**src/rtl/debounce_pkg.sv**
```systemverilog
// Shared types for the push-button debouncer: FSM state encoding and counter sizing.
// Reused by any block that needs to interpret the debouncer's state.
package debounce_pkg;

  localparam logic [1:0] ENC_REL    = 2'b00;
  localparam logic [1:0] ENC_WAIT_P = 2'b01;
  localparam logic [1:0] ENC_PRESS  = 2'b10;
  localparam logic [1:0] ENC_WAIT_R = 2'b11;

  typedef enum logic [1:0] {
    REL    = ENC_REL,
    WAIT_P = ENC_WAIT_P,
    PRESS  = ENC_PRESS,
    WAIT_R = ENC_WAIT_R
  } state_t;

  // One spare bit so STABLE_TICKS itself is representable.
  function automatic int cnt_width(input int stable_ticks);
    return $clog2(stable_ticks) + 1;
  endfunction

endpackage

```
**src/rtl/tick_gen.sv**
```systemverilog
// Free-running prescaler: tick is high for one cycle out of every DIV (combinational decode).
// Never restarted except by reset; DIV must be at least 2.
module tick_gen #(
  parameter int DIV = 12000
) (
  input  logic clk,
  input  logic reset_n,
  output logic tick
);

  localparam int W = (DIV > 1) ? $clog2(DIV) : 1;
  localparam logic [W-1:0] LAST = W'(DIV - 1);

  logic [W-1:0] r_count;

  assign tick = (r_count == LAST);

  always_ff @(posedge clk or negedge reset_n) begin
    if (!reset_n) begin
      r_count <= '0;
    end else if (tick) begin
      r_count <= '0;
    end else begin
      r_count <= r_count + W'(1);
    end
  end

endmodule

```
**src/rtl/debounce.sv**
```systemverilog
// Push-button debouncer: 2-flop sync, tick-sampled stability FSM, registered level/rise(/fall).
// Commit after STABLE_TICKS agreeing ticks; fall pulse exists only with DEBOUNCE_FALL_PULSE_EN.
module debounce
  import debounce_pkg::*;
#(
  parameter int TICK_DIV      = 12000,
  parameter int STABLE_TICKS  = 10,
  parameter bit ACTIVE_LOW_IN = 1'b1
) (
  input  logic clk,
  input  logic reset_n,
  input  logic btn_raw,
  output logic level,
  output logic rise
`ifdef DEBOUNCE_FALL_PULSE_EN
  ,
  output logic fall
`endif
);

  localparam int CW = cnt_width(STABLE_TICKS);
  localparam logic [CW-1:0] LAST_CNT = CW'(STABLE_TICKS - 1);

  logic [1:0]    r_sync;
  logic          w_s;
  logic          w_tick;
  state_t        r_state;
  logic [CW-1:0] r_cnt;
  logic          r_level;
  logic          r_rise;
`ifdef DEBOUNCE_FALL_PULSE_EN
  logic          r_fall;
`endif

  // Synchroniser resets to the idle pin level so reset release never looks like a press.
  always_ff @(posedge clk or negedge reset_n) begin
    if (!reset_n) begin
      r_sync <= {2{ACTIVE_LOW_IN}};
    end else begin
      r_sync <= {r_sync[0], btn_raw};
    end
  end

  assign w_s = r_sync[1] ^ ACTIVE_LOW_IN;

  tick_gen #(
    .DIV(TICK_DIV)
  ) u_tick_gen (
    .clk    (clk),
    .reset_n(reset_n),
    .tick   (w_tick)
  );

  always_ff @(posedge clk or negedge reset_n) begin
    if (!reset_n) begin
      r_state <= REL;
      r_cnt   <= '0;
      r_level <= 1'b0;
      r_rise  <= 1'b0;
`ifdef DEBOUNCE_FALL_PULSE_EN
      r_fall  <= 1'b0;
`endif
    end else begin
      r_rise <= 1'b0;
`ifdef DEBOUNCE_FALL_PULSE_EN
      r_fall <= 1'b0;
`endif
      case (r_state)
        REL: begin
          r_cnt <= '0;
          if (w_tick && w_s) begin
            if (STABLE_TICKS == 1) begin
              r_state <= PRESS;
              r_level <= 1'b1;
              r_rise  <= 1'b1;
            end else begin
              r_state <= WAIT_P;
              r_cnt   <= CW'(1);
            end
          end
        end
        WAIT_P: begin
          if (!w_s) begin
            r_state <= REL;
            r_cnt   <= '0;
          end else if (w_tick) begin
            if (r_cnt == LAST_CNT) begin
              r_state <= PRESS;
              r_cnt   <= '0;
              r_level <= 1'b1;
              r_rise  <= 1'b1;
            end else begin
              r_cnt <= r_cnt + CW'(1);
            end
          end
        end
        PRESS: begin
          r_cnt <= '0;
          if (w_tick && !w_s) begin
            if (STABLE_TICKS == 1) begin
              r_state <= REL;
              r_level <= 1'b0;
`ifdef DEBOUNCE_FALL_PULSE_EN
              r_fall  <= 1'b1;
`endif
            end else begin
              r_state <= WAIT_R;
              r_cnt   <= CW'(1);
            end
          end
        end
        WAIT_R: begin
          if (w_s) begin
            r_state <= PRESS;
            r_cnt   <= '0;
          end else if (w_tick) begin
            if (r_cnt == LAST_CNT) begin
              r_state <= REL;
              r_cnt   <= '0;
              r_level <= 1'b0;
`ifdef DEBOUNCE_FALL_PULSE_EN
              r_fall  <= 1'b1;
`endif
            end else begin
              r_cnt <= r_cnt + CW'(1);
            end
          end
        end
        default: begin
          r_state <= REL;
          r_cnt   <= '0;
          r_level <= 1'b0;
        end
      endcase
    end
  end

  assign level = r_level;
  assign rise  = r_rise;
`ifdef DEBOUNCE_FALL_PULSE_EN
  assign fall  = r_fall;
`endif

endmodule

```
**config.mk**
```make
export PLATFORM = ihp-sg13g2
export DESIGN_NAME = debounce
export DESIGN_NICKNAME = d
export VERILOG_FILES = /design/src/rtl/debounce_pkg.sv /design/src/rtl/tick_gen.sv /design/src/rtl/debounce.sv
export SDC_FILE = /design/constraint.sdc
export NUM_CORES = 1
export LEC_CHECK = 0
export BUFFER_PORTS_ARGS = -buffer_cell sg13g2_buf_2
export CAP_MARGIN = 0
export CORE_AREA = 18 18 81 84
export CTS_BUF_LIST = sg13g2_buf_16
export CTS_CLUSTER_DIAMETER = 30
export CTS_CLUSTER_SIZE = 6
export DETAILED_ROUTE_END_ITERATION = 7
export DIE_AREA = 0 0 99 102
export HOLD_SLACK_MARGIN = 0.08
export PLACE_DENSITY = 0.72
export SLEW_MARGIN = 15
export SYNTH_ARGS = -nofsm -noshare
export SYNTH_HDL_FRONTEND = slang
export SYNTH_HIERARCHICAL = 1
export SYNTH_SLANG_ARGS = --single-unit
```
**constraint.sdc**
```tcl
create_clock -name clk -period 3.3 [get_ports clk]
set_clock_uncertainty 0.1 [all_clocks]
set_input_delay 0.66 -clock clk [delete_from_list [all_inputs] [get_ports clk]]
set_output_delay 0.66 -clock clk [all_outputs]
set_load 0.05 [all_outputs]
```
**ihp-sg13g2_excerpts/config.mk**
```make
# Excerpt of ihp-sg13g2/config.mk
# A value set with ?= is a default, which the design's own settings replace.
export DONT_USE_CELLS += \
sg13g2_lgcp_1 \
sg13g2_sighold \
sg13g2_slgcp_1 \
sg13g2_dfrbp_2
export MIN_ROUTING_LAYER    ?= Metal2
export MAX_ROUTING_LAYER    ?= Metal5
```
**ihp-sg13g2_excerpts/tech.lef**
```lef
# Excerpt of ihp-sg13g2/lef/sg13g2_tech.lef
LAYER Metal1
  TYPE ROUTING ;
  DIRECTION HORIZONTAL ;
  PITCH 0.42 ;
  WIDTH 0.16 ;
END Metal1
LAYER Metal2
  TYPE ROUTING ;
  DIRECTION VERTICAL ;
  PITCH 0.48 ;
  WIDTH 0.20 ;
END Metal2
LAYER Metal3
  TYPE ROUTING ;
  DIRECTION HORIZONTAL ;
  PITCH 0.42 ;
  WIDTH 0.20 ;
END Metal3
LAYER Metal4
  TYPE ROUTING ;
  DIRECTION VERTICAL ;
  PITCH 0.48 ;
  WIDTH 0.20 ;
END Metal4
LAYER Metal5
  TYPE ROUTING ;
  DIRECTION HORIZONTAL ;
  PITCH 0.42 ;
  WIDTH 0.20 ;
END Metal5
# Excerpt of ihp-sg13g2/lef/sg13g2_stdcell.lef
SITE CoreSite
  CLASS CORE ;
  SIZE 0.48 BY 3.78 ;
END CoreSite
```
**ihp-sg13g2_excerpts/setRC.tcl**
```tcl
# Excerpt of ihp-sg13g2/setRC.tcl
# kohm/um and pF/um, for estimates until the routed wires are extracted.
set_layer_rc -layer Metal2 -resistance 2.53519E-03 -capacitance 1.69121E-04
set_layer_rc -layer Metal3 -resistance 1.54329E-03 -capacitance 1.82832E-04
set_layer_rc -layer Metal4 -resistance 6.31424E-04 -capacitance 1.66454E-04
set_layer_rc -layer Metal5 -resistance 6.84051E-04 -capacitance 8.57431E-05
set_wire_rc -signal -resistance 2.07259E-03 -capacitance 1.73072E-04
set_wire_rc -clock -resistance 2.48603E-03 -capacitance 1.44812E-04
```
**ihp-sg13g2_excerpts/cells.lib**
```liberty
/* Excerpt of the cell library that the flow read, with its values unchanged. Cells: for some kinds
   of gate, the type with the most instances after synthesis of run 1. It also covers part of the
   worst setup path after synthesis of run 1. Delay tables are given for some arcs of that path, cut
   to the rows and columns near its slews and loads. The other tables are samples, cut to their
   first index points. Everything else is left out. */
/* ihp-sg13g2/lib/sg13g2_stdcell_typ_1p20V_25C.lib */
library (sg13g2_stdcell_typ_1p20V_25C) {
  delay_model : table_lookup;
  capacitive_load_unit (1,pf);
  leakage_power_unit : "1pW";
  time_unit : "1ns";
  voltage_unit : "1V";
  input_threshold_pct_fall : 50;
  input_threshold_pct_rise : 50;
  nom_temperature : 25;
  nom_voltage : 1.2;
  output_threshold_pct_fall : 50;
  output_threshold_pct_rise : 50;
  slew_lower_threshold_pct_fall : 20;
  slew_lower_threshold_pct_rise : 20;
  slew_upper_threshold_pct_fall : 80;
  slew_upper_threshold_pct_rise : 80;
  operating_conditions (sg13g2_stdcell_typ_1p20V_25C) {
    process : 1;
    temperature : 25;
    voltage : 1.2;
  }
  lu_table_template (TIMING_DELAY_7x7ds1) {
    variable_1 : input_net_transition;
    variable_2 : total_output_net_capacitance;
  }
  power_lut_template (passive_POWER_7x1ds1) {
    variable_1 : input_transition_time;
  }
  cell (sg13g2_and4_1) {
    area : 14.5152;
    pin (X) {
      direction : "output";
      function : "(A*B*C*D)";
      max_capacitance : 0.3;
      timing () {
        related_pin : "C";
        timing_sense : positive_unate;
        timing_type : combinational;
        cell_rise (TIMING_DELAY_7x7ds1) {
          index_1 ("0.0186, 0.0966");
          index_2 ("0.001, 0.0234, 0.039");
          values ( \
            "0.135677, 0.218892, 0.264012", \
            "0.163985, 0.247489, 0.292928" \
          );
        }
      }
    }
    pin (A) {
      direction : "input";
      capacitance : 0.00236977;
    }
    pin (B) {
      direction : "input";
      capacitance : 0.00249579;
    }
    pin (C) {
      direction : "input";
      capacitance : 0.00249119;
    }
    pin (D) {
      direction : "input";
      capacitance : 0.00249915;
    }
  }
  cell (sg13g2_buf_8) {
    area : 23.5872;
    pin (X) {
      direction : "output";
      function : "A";
      max_capacitance : 2.4;
      timing () {
        related_pin : "A";
        timing_sense : positive_unate;
        timing_type : combinational;
        cell_rise (TIMING_DELAY_7x7ds1) {
          index_1 ("0.0186, 0.0966, 0.174");
          index_2 ("0.001, 0.1872, 0.312");
          values ( \
            "0.0558704, 0.128711, 0.172578", \
            "0.0936785, 0.167695, 0.211413", \
            "0.118276, 0.194256, 0.23788" \
          );
        }
      }
    }
    pin (A) {
      direction : "input";
      capacitance : 0.00856578;
    }
  }
  cell (sg13g2_dfrbpq_1) {
    area : 48.9888;
    cell_leakage_power : 510.516;
    pin (Q) {
      direction : "output";
      function : "IQ";
      max_capacitance : 0.3;
    }
    pin (CLK) {
      direction : "input";
      capacitance : 0.00276968;
      internal_power () {
        rise_power (passive_POWER_7x1ds1) {
          index_1 ("0.0186, 0.0966");
          values ( \
            "0.0110468, 0.0106605" \
          );
        }
      }
    }
    pin (D) {
      direction : "input";
      capacitance : 0.00141962;
    }
    pin (RESET_B) {
      direction : "input";
      capacitance : 0.00508666;
    }
    ff (IQ,IQN) {
      clear : "RESET_B'";
      clocked_on : "CLK";
      next_state : "D";
    }
  }
  cell (sg13g2_nand2_1) {
    area : 7.2576;
    pin (Y) {
      direction : "output";
      function : "!(A*B)";
      max_capacitance : 0.3;
      timing () {
        related_pin : "A";
        timing_sense : negative_unate;
        timing_type : combinational;
        cell_fall (TIMING_DELAY_7x7ds1) {
          index_1 ("0.0966, 0.174, 0.3294");
          index_2 ("0.001, 0.0234, 0.039");
          values ( \
            "0.0529312, 0.165599, 0.230177", \
            "0.0657727, 0.201198, 0.27019", \
            "0.083334, 0.257155, 0.338092" \
          );
        }
      }
    }
    pin (A) {
      direction : "input";
      capacitance : 0.00288593;
    }
    pin (B) {
      direction : "input";
      capacitance : 0.00297812;
    }
  }
  cell (sg13g2_nand4_1) {
    area : 10.8864;
    cell_leakage_power : 91.5718;
    pin (Y) {
      direction : "output";
      function : "!(A*B*C*D)";
      max_capacitance : 0.3;
    }
    pin (A) {
      direction : "input";
      capacitance : 0.00287103;
    }
    pin (B) {
      direction : "input";
      capacitance : 0.00301034;
    }
    pin (C) {
      direction : "input";
      capacitance : 0.00302907;
    }
    pin (D) {
      direction : "input";
      capacitance : 0.00299934;
    }
  }
  cell (sg13g2_nor2_1) {
    area : 7.2576;
    cell_leakage_power : 82.9235;
    pin (Y) {
      direction : "output";
      function : "!(A+B)";
      max_capacitance : 0.3;
    }
    pin (A) {
      direction : "input";
      capacitance : 0.00304068;
    }
    pin (B) {
      direction : "input";
      capacitance : 0.00291906;
    }
  }
  cell (sg13g2_nor2_2) {
    area : 10.8864;
    pin (Y) {
      direction : "output";
      function : "!(A+B)";
      max_capacitance : 0.3;
      timing () {
        related_pin : "A";
        timing_sense : negative_unate;
        timing_type : combinational;
        cell_rise (TIMING_DELAY_7x7ds1) {
          index_1 ("0.0186, 0.0966, 0.174");
          index_2 ("0.0234, 0.039, 0.0648");
          values ( \
            "0.106203, 0.15156, 0.226241", \
            "0.136898, 0.183051, 0.258155", \
            "0.16073, 0.209575, 0.286174" \
          );
        }
      }
    }
    pin (A) {
      direction : "input";
      capacitance : 0.00580332;
    }
    pin (B) {
      direction : "input";
      capacitance : 0.00560432;
    }
  }
  cell (sg13g2_xor2_1) {
    area : 14.5152;
    cell_leakage_power : 184.817;
    pin (X) {
      direction : "output";
      function : "(A^B)";
      max_capacitance : 0.3;
    }
    pin (A) {
      direction : "input";
      capacitance : 0.00574527;
    }
    pin (B) {
      direction : "input";
      capacitance : 0.00513561;
    }
  }
}
```
## The excerpt's cells in the synthesized netlist of run 1

Instances and area:

| cell type | count | area (um2) |
|---|---|---|
| dfrbpq_1 | 25 | 1224.7 |
| nor2_1 | 11 | 79.8 |
| xor2_1 | 10 | 145.2 |
| nand4_1 | 5 | 54.4 |
| nand2_1 | 4 | 29.0 |
| and4_1 | 2 | 29.0 |
| buf_8 | 1 | 23.6 |
| nor2_2 | 1 | 10.9 |
| other types (16) | 44 | 450.0 |
| total | 103 | 2046.6 |

## Cell delays on the worst setup path before layout of run 1

Ideal clock, no wire load.

- Path kind: flip-flop to flip-flop
- Launch clock arrival: 0.0000 ns

Arcs:

| cell type | timing arc | edges | input slew (ns) | fanout | load (pF) | cell delay (ns) |
|---|---|---|---|---|---|---|
| dfrbpq_1 | CLK -> Q | rise -> rise | 0.0000 | 5 | 0.0173 | 0.1948 |
| and4_1 | C -> X | rise -> rise | 0.0798 | 1 | 0.0087 | 0.1866 |
| buf_8 | A -> X | rise -> rise | 0.0608 | 9 | 0.0324 | 0.0888 |
| nand2_2 | B -> Y | rise -> fall | 0.0314 | 3 | 0.0115 | 0.0609 |
| nor2_2 | A -> Y | fall -> rise | 0.0578 | 11 | 0.0353 | 0.1564 |
| nand2_1 | A -> Y | rise -> fall | 0.1702 | 3 | 0.0077 | 0.1052 |
| or4_1 | C -> X | fall -> fall | 0.0807 | 4 | 0.0120 | 0.2294 |
| o21ai_1 | A2 -> Y | fall -> rise | 0.0708 | 1 | 0.0031 | 0.0933 |
| a21oi_1 | A2 -> Y | rise -> fall | 0.0747 | 1 | 0.0014 | 0.0664 |

- Data arrival time: 1.1817 ns
- Data required time: 3.0755 ns
- Path slack: 1.8938 ns

==> results of run 1 <==
-- worst max path at each step --
| stage | from | endpoint | slack [ns] | depth (start not counted) |
|---|---|---|---|---|
| floorplan | u_tick_gen/r_count[0] | level | 1.89 | 8 |
| global placement | reset_n | u_tick_gen/r_count[12] | 1.84 | 3 |
| detailed placement | u_tick_gen/r_count[10] | level | 1.81 | 7 |
| CTS | u_tick_gen/r_count[9] | level | 1.80 | 7 |
| global route | u_tick_gen/r_count[9] | level | 1.66 | 7 |
| finish | u_tick_gen/r_count[9] | level | 1.81 | 7 |
-- state kept, by name, summed over array words and instances, names as in the netlist --
| name | flops |
|---|---|
| u_tick_gen/r_count | 14 |
| r_cnt | 5 |
| r_state | 2 |
| r_sync | 2 |
| level | 1 |
| rise | 1 |
-- area by class of cell --
cell class	instances	area share, %
Sequential cell	25	52.4
Multi-Input combinational cell	72	33.0
Clock buffer	5	9.70
Timing Repair Buffer	9	3.10
Inverter	5	1.16
Clock inverter	3	0.698
-- Yosys cell counts --
| cell | count | area [µm²] |
|---|---|---|
| buf_8 | 1 | 23.6 |
| nor2_2 | 1 | 10.9 |
| dfrbpq_1 | 25 | 1220 |
| nand3_1 | 5 | 45.4 |
| and2_1 | 5 | 45.4 |
| xnor2_1 | 7 | 102 |
| a21oi_1 | 4 | 36.3 |
| and4_1 | 2 | 29.0 |
| xor2_1 | 10 | 145 |
| mux2_1 | 1 | 18.1 |
| nor2b_1 | 2 | 18.1 |
| nor3_1 | 5 | 45.4 |
| nand2_2 | 1 | 10.9 |
| o21ai_1 | 2 | 18.1 |
| or3_1 | 1 | 12.7 |
| nand3b_1 | 1 | 12.7 |
| nor4_1 | 2 | 21.8 |
| or4_1 | 1 | 14.5 |
| nand2b_1 | 1 | 9.07 |
| nand4_1 | 5 | 54.4 |
| nor2_1 | 11 | 79.8 |
| nand2_1 | 4 | 29.0 |
| inv_1 | 5 | 27.2 |
| and3_1 | 1 | 12.7 |
-- critical path, stage by stage, from the launching register on --
cell and delay (ns):
dfrbpq_1 0.20, and3_1 0.16, nand4_1 0.16, nor2_2 0.16
nand2_1 0.12, or4_1 0.27, o21ai_1 0.12, a21oi_1 0.08
-- metal layers --
metal / share of wire (%) / vias up
Metal5: 0.50 / -
Metal4: 2.3 / 2
Metal3: 38 / 15
Metal2: 59 / 317
Metal1: - / 400
-- logic make-up after synthesis --
kind of cell	share of synthesized area, %
AND/OR/NAND/NOR	22.1
flip-flops	59.8
XOR/XNOR	12.1
AO/OA/AOI/OAI	2.66
buffers and inverters	2.48
multiplexers	0.887
-- where the power goes --
group          switching [µW]  internal [µW]
Sequential              0.453            406
Combinational            4.28           1.61
Clock                    88.9            223
-- through the flow --
| step | instances | setup WS (ns) | instance area [µm²] |
|---|---|---|---|
| 2_1_floorplan | 103 | 1.89 | 2050 |
| 3_3_place_gp | 111 | 1.84 | 2100 |
| 3_5_place_dp | 111 | 1.81 | 2100 |
| 4_1_cts | 119 | 1.80 | 2340 |
| 5_1_grt | 119 | 1.66 | 2340 |
| 6_report | 119 | 1.81 | 2340 |
==> flow_metrics.tcl, run 1 <==
set metrics [dict create \
    place.gp.congestion 0.454 \
    cts_resized 0 \
    start_kind "flip-flop" \
    peakVddDrop_uv 1390 \
    yosysSeqAreaShare_pct 59.8 \
    use_metal2_pct 12.0 \
    fill_cells 200 \
    power_leakage_uw 0.119 \
    rr_startpoint "u_tick_gen/r_count[9]" \
    r2r_cells 7 \
    top_usage_layer "Metal2" \
    antenna_found_initial 0 \
    clock_path_buffers 2 \
    io_pins 5 \
    arrival_ns 1.40 \
    min_period_over_period_pct 45.2 \
    die_h_um 102 \
    die_area_um2 10100 \
    grtUsagemetal4_pct 0 \
    cts_setup_buffers 0 \
    dp_hpwl_um 1920 \
    drv_fanout 0 \
    clkLatencyLatePin_ns 0.13 \
    routed-via-count 734 \
    layout.nets 121 \
    p_per_area_nw_per_um2 310 \
    first_iter_violations 27 \
    dr_wl_metal4_um 60 \
    timing.rr.end "level" \
    whs_path_depth 0 \
    ant_nets 0 \
    portBuffers 4 \
    slew_viol_final 0 \
    setup_viol 0 \
    min_to "r_sync[1]" \
    dr.pass1.iters 4 \
    rows 17 \
    die_w_um 99 \
    cts_root_buffer "buf_16" \
    start_util_pct 51.0 \
    worst-slew-pin-transition_ns 0.221 \
    wl_metal2_um 1540 \
    path_max_fanout 6 \
    synth_area_um2 2050 \
    slew_headroom_pct 91.2 \
    min_from "r_sync[0]" \
    n_antenna_cell 0 \
    grt_pass1_vias 753 \
    final_cell_mix "dfrbpq_1 (25), nor2_1 (11), xor2_1 (10)" \
    vias_per_cell 6.17 \
    cts_buffers 5 \
    final_common_cell "dfrbpq_1" \
    final_util_pct 58.3 \
    finalPower_uw 725 \
    yosysWarnings 4 \
    ys_types 24 \
    cts_sinks 25 \
    gr-total-overflow 0 \
    grt_max_degree 9 \
    dr_wl_metal3_um 986 \
    regArea_um2 1220 \
    grt_setup_unrepaired "no" \
    fin_crit_ns 1.49 \
    finalHoldViolCount 0 \
    path_clk_slew_ns 0.02 \
    setup_tns_ns 0 \
    critical_path_class "flip-flop to flip-flop" \
    drcViolationCount 0 \
    core_area_um2 4010 \
    fmax_mhz 671 \
    min_path_type "flip-flop to flip-flop" \
    grt_pass1_wl_um 4590 \
    area_delta_synth_final_pct 14.3 \
    cp_data_required_time_ns 3.21 \
    wl_per_cell_um 21.8 \
    syn_nets 106 \
    grt_usage_pct 4.34 \
    cts_tree "built" \
    grtUsagemetal3_pct 5.95 \
    holdWs_ns 0.0943 \
    cts-htree-levels 2 \
    drive_above_1_share_pct 9.24 \
    tap_cells 0 \
    reg2reg_slack_ns 1.81 \
    multi_input_area_um2 771 \
    end_kind "flip-flop" \
    syn_area_per_cell_um2 19.9 \
    hold_buffers 0 \
    ys_ff_latch 25 \
    outcome "finished clean" \
    syn_inst 103 \
    routed_wl_um 2600 \
    max-cap-violations 0 \
]
(Power assumes the default switching activity.)
==> inputs of run 2 (changes only) <==
clock period = 1.5 ns   (was 3.3 ns; I/O delays follow)
==> run 2 against run 1 <==
  * Total power is 120% higher
  * Routed wire length down 0.23%
  * Fmax up 6.2%
  * First-iteration DRC count grew 37%
  * Critical path depth stayed put
  * Worst hold slack got worse by 0.0029 ns
  * Sequential cell count unchanged
  * Largest power group unchanged
  * Clock-buffer cell count unchanged
  * Critical path type unchanged
  * Final area increased by 0.93%
  * Worst setup slack got worse by 1.7 ns
  * Register-to-register slack got worse by 1.7 ns
  * Via count increased by 1.5%
==> flow_metrics.tcl, run 2 (synthesized netlist as in run 1, its figures left out) <==
set metrics [dict create \
    core_area_um2 4010 \
    slowest_stage "or4_1" \
    cts-htree-levels 2 \
    place.gp.congestion 0.455 \
    first_iter_violations 37 \
    switchingPower_uw 202 \
    grt_max_degree 9 \
    combPwrFrac_pct 0.8 \
    slew_viol_final 0 \
    cts_setup_buffers 0 \
    finalPower_uw 1590 \
    worstSetupStartpoint "u_tick_gen/r_count[9]" \
    n_antenna_cell 0 \
    dp_worst_setup_slack_ns 0.125 \
    critPathMaxStageDelay_ns 0.23 \
    tap_cells 0 \
    die_w_um 99 \
    rr_startpoint "u_tick_gen/r_count[9]" \
    cts_resized 0 \
    antenna_found_initial 0 \
    slew_headroom_pct 91.2 \
    outcome "finished clean" \
    start_util_pct 51.0 \
    largest_registers "u_tick_gen/r_count: 14 flops, r_cnt: 5 flops" \
    regMostFlops "u_tick_gen/r_count" \
    final_common_cell "dfrbpq_1" \
    path_clk_slew_ns 0.02 \
    dr.pass1.iters 4 \
    end_kind "flip-flop" \
    p_seq_share_pct 56.3 \
    min_path_type "flip-flop to flip-flop" \
    final_cell_mix "dfrbpq_1 (25), nor2_1 (11), xor2_1 (10)" \
    clock_path_buffers 2 \
    setup_viol 0 \
    final_util_pct 58.9 \
    largest_register_ffs 14 \
    min_period_over_period_pct 93.5 \
    fmax_mhz 713 \
    hold_buffers 0 \
    max-cap-violations 0 \
    rows 17 \
    setup_ws_ns 0.0973 \
    crit_buf_inv 0 \
    min_from "r_sync[0]" \
    cts_sinks 25 \
    dp_hpwl_um 1840 \
    grt_pass1_wl_um 4400 \
    finalHoldViolCount 0 \
    die_area_um2 10100 \
    cts_root_buffer "buf_16" \
    io_pins 5 \
    cts_tree "built" \
    cts_buffers 5 \
    critical_path_class "flip-flop to flip-flop" \
    portBuffers 4 \
    cp_cell_sequence "and3_1 -> nand4_1 -> nor2_2 -> nand2_1 -> or4_1 -> o21ai_1 -> a21oi_1" \
    grt_pass1_vias 751 \
    holdWs_ns 0.0914 \
    gr-total-overflow 0 \
    cp_top_family "simple AND/OR/NAND/NOR gates" \
    routed-via-count 745 \
    drv_fanout 0 \
    routed_wl_um 2590 \
    drcViolationCount 0 \
    layout.nets 124 \
    cp_data_required_time_ns 1.41 \
    p_per_area_nw_per_um2 674 \
    ant_nets 0 \
    vias_per_cell 6.11 \
    pwr-share-clk_pct 42.9 \
    grt_usage_pct 4.09 \
    peakVddDrop_uv 10600 \
    arrival_ns 1.31 \
    die_h_um 102 \
    area_delta_synth_final_pct 15.3 \
    start_kind "flip-flop" \
    power_leakage_uw 0.119 \
    path_max_fanout 4 \
    swShare_pct 12.7 \
    wl_per_cell_um 21.2 \
    fin_crit_ns 1.40 \
    clkLatencyLatePin_ns 0.13 \
    p_int_uw 1390 \
    drive_above_1_share_pct 9.02 \
    worst-slew-pin-transition_ns 0.221 \
]
[run 2: cell types whose count changed in the layout (fill, tap and decap cells not counted)]
cell,delta
buf_1,+3
[run 2: cell type report]
cell class / instances / area (µm²)
Sequential cell: 25 / 1220
Clock buffer: 5 / 227
Clock inverter: 3 / 16.3
Timing Repair Buffer: 12 / 94.3
Multi-Input combinational cell: 72 / 771
Fill cell: 201 / 1650
Inverter: 5 / 27.2
[run 2: path summary, 6_finish.rpt]
kind,endpoint,slack (ns),cells past startpoint
worst max-delay path,level,0.1,7
worst min-delay path,r_sync[1],0.09,0
worst max register to register,level,0.1,7
worst min register to register,r_sync[1],0.09,0
max in group asynchronous,u_tick_gen/r_count[5],0.70,2
min in group asynchronous,r_cnt[2],0.30,1
[run 2: power groups by stage]
| stage | Sequential (µW) | Combinational [µW] | Clock, µW |
|---|---|---|---|
| global placement | 901 | 13.1 | 0 |
| detailed placement | 901 | 13.6 | 0 |
| finish | 895 | 13.1 | 682 |
| floorplan | 902 | 1.82 | 0 |
| global route | 895 | 14.9 | 723 |
| CTS | 895 | 13.5 | 700 |
[run 2: per-stage QoR]
step	TNS [ns]	instance area (µm²)	instances
6_report	0	2360	122
5_1_grt	-0.0145	2360	122
4_1_cts	0	2350	120
3_5_place_dp	0	2100	112
3_3_place_gp	0	2100	112
2_1_floorplan	0	2050	103
[run 2: layer usage]
layer,share of wire (%),vias to the layer above,track usage [%],routed length (µm)
Metal1,-,408,-,-
Metal2,56,328,10.5,1450
Metal3,42,9,6.13,1080
Metal4,2.2,0,0.141,56
Metal5,0,-,0,0
==> inputs of run 3 (changes only) <==
ABC_AREA = 1   (was default)
CAP_MARGIN = 20   (was 0)
SETUP_SLACK_MARGIN = 0.5   (was default)
==> run 3 against run 2 <==
  * Clock-buffer cell count unchanged
  * Core utilization up 10 points
  * Largest power group unchanged
  * Worst setup slack better by 0.058 ns
  * Largest cell class unchanged
  * Die area unchanged
  * Synthesized cell count up 21%
  * Critical endpoint is now r_cnt[4]
  * Clock power up 2%
  * Area after synthesis up 1.2%
==> flow_metrics.tcl, run 3 <==
set metrics [dict create \
    outcome "finished clean" \
    setup_tns_ns 0 \
    final_cell_mix "buf_1 (28), dfrbpq_1 (21), inv_1 (15), nand2_1 (15)" \
    die_area_um2 10100 \
    finalHoldViolCount 0 \
    worst-slew-pin-transition_ns 0.230 \
    antenna_found_initial 0 \
    path_clk_slew_ns 0.02 \
    critical_path_class "flip-flop to flip-flop" \
    start_kind "flip-flop" \
    dr.pass1.iters 4 \
    post-synth-top-area-cell "dfrbpq_1" \
    largest_registers "u_tick_gen/r_count: 14 flops, r_cnt: 5 flops" \
    cts_buffers 5 \
    max-cap-violations 0 \
    timing.rr.end "r_cnt[4]" \
    stdcell_area_um2 2780 \
    grt_max_degree 9 \
    ys_types 22 \
    peakVddDrop_uv 6220 \
    critPathMaxStageDelay_ns 0.18 \
    syn_inst 125 \
    hold_buffers 0 \
    synth_area_leaders "dfrbpq_1 (59%), nand2_1 (6.0%), nor2_1 (4.9%)" \
    routed_wl_um 3360 \
    cts_sinks 25 \
    grt_setup_unrepaired "yes" \
    die_h_um 102 \
    r2r_cells 10 \
    whs_path_depth 0 \
    portBuffers 4 \
    final_util_pct 69.2 \
    drcViolationCount 0 \
    grt_pass1_vias 917 \
    slew_headroom_pct 90.8 \
    cts-htree-levels 2 \
    drv_fanout 0 \
    cts_tree "built" \
    yosysSeqAreaShare_pct 59.2 \
    worstSetupStartpoint "u_tick_gen/r_count[6]" \
    rr_startpoint "u_tick_gen/r_count[6]" \
    syn_area_per_cell_um2 16.6 \
    cpMostUsedCell "nor2b_1" \
    min_period_over_period_pct 89.7 \
    arrival_ns 1.26 \
    syn_nets 128 \
    yosysMostFrequentCell "dfrbpq_1" \
    netlist_top_cells_count "dfrbpq_1 (25), nand2_1 (17), inv_1 (16), nor2_1 (14), nor3_1 (11)" \
    ys_ff_latch 25 \
    end_kind "flip-flop" \
    start_util_pct 51.6 \
    vias_per_cell 5.48 \
    slowest_stage "dfrbpq_2" \
    core_area_um2 4010 \
    die_w_um 99 \
    clock_path_buffers 2 \
    place.gp.congestion 0.456 \
    drive_above_1_share_pct 29.5 \
    fmax_mhz 744 \
    reg2reg_slack_ns 0.16 \
    min_from "r_sync[0]" \
    fill_cells 182 \
    routed-via-count 948 \
    clkLatencyLatePin_ns 0.13 \
    dp_hpwl_um 1930 \
    grt_pass1_wl_um 5220 \
    io_pins 5 \
    ant_nets 0 \
    path_max_fanout 5 \
    gr-total-overflow 0 \
    n_antenna_cell 0 \
    cp_cell_sequence "nor2b_1 -> nand3_1 -> nor4_2 -> and2_2 -> nand2_2 -> buf_1 -> nor3_2 -> nand2_1 -> nor2b_1 -> nor3_1" \
    place_area_um2 2160 \
    final_common_cell "buf_1" \
    cts_root_buffer "buf_16" \
    yosysWarnings 4 \
    wl_per_cell_um 19.4 \
    rows 17 \
    first_iter_violations 58 \
    setup_viol 0 \
    power_leakage_uw 0.0972 \
    ys.flop_type "dfrbpq_1" \
    largest_register_ffs 14 \
    p_per_area_nw_per_um2 578 \
    area_delta_synth_final_pct 34.1 \
    min_path_type "flip-flop to flip-flop" \
    layout.nets 175 \
    fin_crit_ns 1.34 \
    synth_area_um2 2070 \
    cp_data_required_time_ns 1.42 \
    min_to "r_sync[1]" \
    synth_top_area_share_pct 59.2 \
    regMostFlops "u_tick_gen/r_count" \
    tap_cells 0 \
    slew_viol_final 0 \
    grt_usage_pct 4.70 \
]
==> run 3: cell count changes after synthesis, moves of 4 or more <==
| cell | change |
|---|---|
| nor3_1 | +6 |
| xor2_1 | -9 |
| nand2_1 | +13 |
| inv_1 | +11 |
| xnor2_1 | -4 |
==> run 3: how the worst max path moves through the flow <==
| stage | slack (ns) | end | depth (start not counted) |
|---|---|---|---|
| final | 0.16 | r_cnt[4] | 10 |
| after global routing | 0.05 | r_cnt[4] | 10 |
| after CTS | 0.23 | r_state[0] | 10 |
| after detailed placement | 0.12 | r_state[0] | 9 |
| after global placement | 0.12 | r_state[0] | 10 |
| after floorplan | 0.17 | u_tick_gen/r_count[13] | 7 |
==> run 3: critical path: cells and delay by family, from the launching register on <==
family | cells | cell delay [ns]
simple gates | 9 | 0.84
flops | 1 | 0.18
buf+inv | 1 | 0.09
==> run 3: repair_timing <==
action | in CTS | in global routing
setup buffers | 24 | 7
endpoints found under the setup margin | 18 | 21
pin swaps | 10 | 7
gates resized for setup | 12 | 21
gates cloned | 0 | 0
==> run 3: cell families (layout without fill, tap and decap cells) <==
logic type             count (synthesis)  in the layout  synth area share, %
flip-flops                            25             25                 59.2
XOR/XNOR                               4              4                 2.80
AND/OR/NAND/NOR                       71             71                 30.0
AO/OA/AOI/OAI                          6              6                 2.63
buffers and inverters                 19             67                 5.43
==> run 3: power by group <==
part	switching, µW	internal, µW
combinational	9.61	2.97
clock	203	491
sequential	1.21	895
total	214	1390
==> run 3: final cells by class <==
cell class / count / area, µm² / area share (%)
Inverter: 18 / 116 / 4.18
Sequential cell: 25 / 1230 / 44.4
Multi-Input combinational cell: 81 / 820 / 29.5
Clock inverter: 3 / 16.3 / 0.588
Clock buffer: 5 / 227 / 8.17
Timing Repair Buffer: 41 / 365 / 13.1
==> run 3: metrics by stage <==
step	setup slack, ns	hold WS (ns)	power (µW)	std cells
5_1_grt	0.0522	0.102	1640	173
3_5_place_dp	0.116	0.0883	915	134
6_report	0.155	0.0952	1600	173
3_3_place_gp	0.121	0.0858	915	134
2_1_floorplan	0.167	0.0836	904	125
4_1_cts	0.227	0.0946	1610	166
==> run 3: routing by layer <==
metal / routed length [µm] / part of all wire [%] / vias up / track usage, %
Metal5: 0 / 0 / - / 0
Metal4: 84 / 2.5 / 0 / 0
Metal3: 1250 / 37 / 25 / 6.61
Metal2: 2030 / 60 / 412 / 12.8
Metal1: - / - / 511 / -
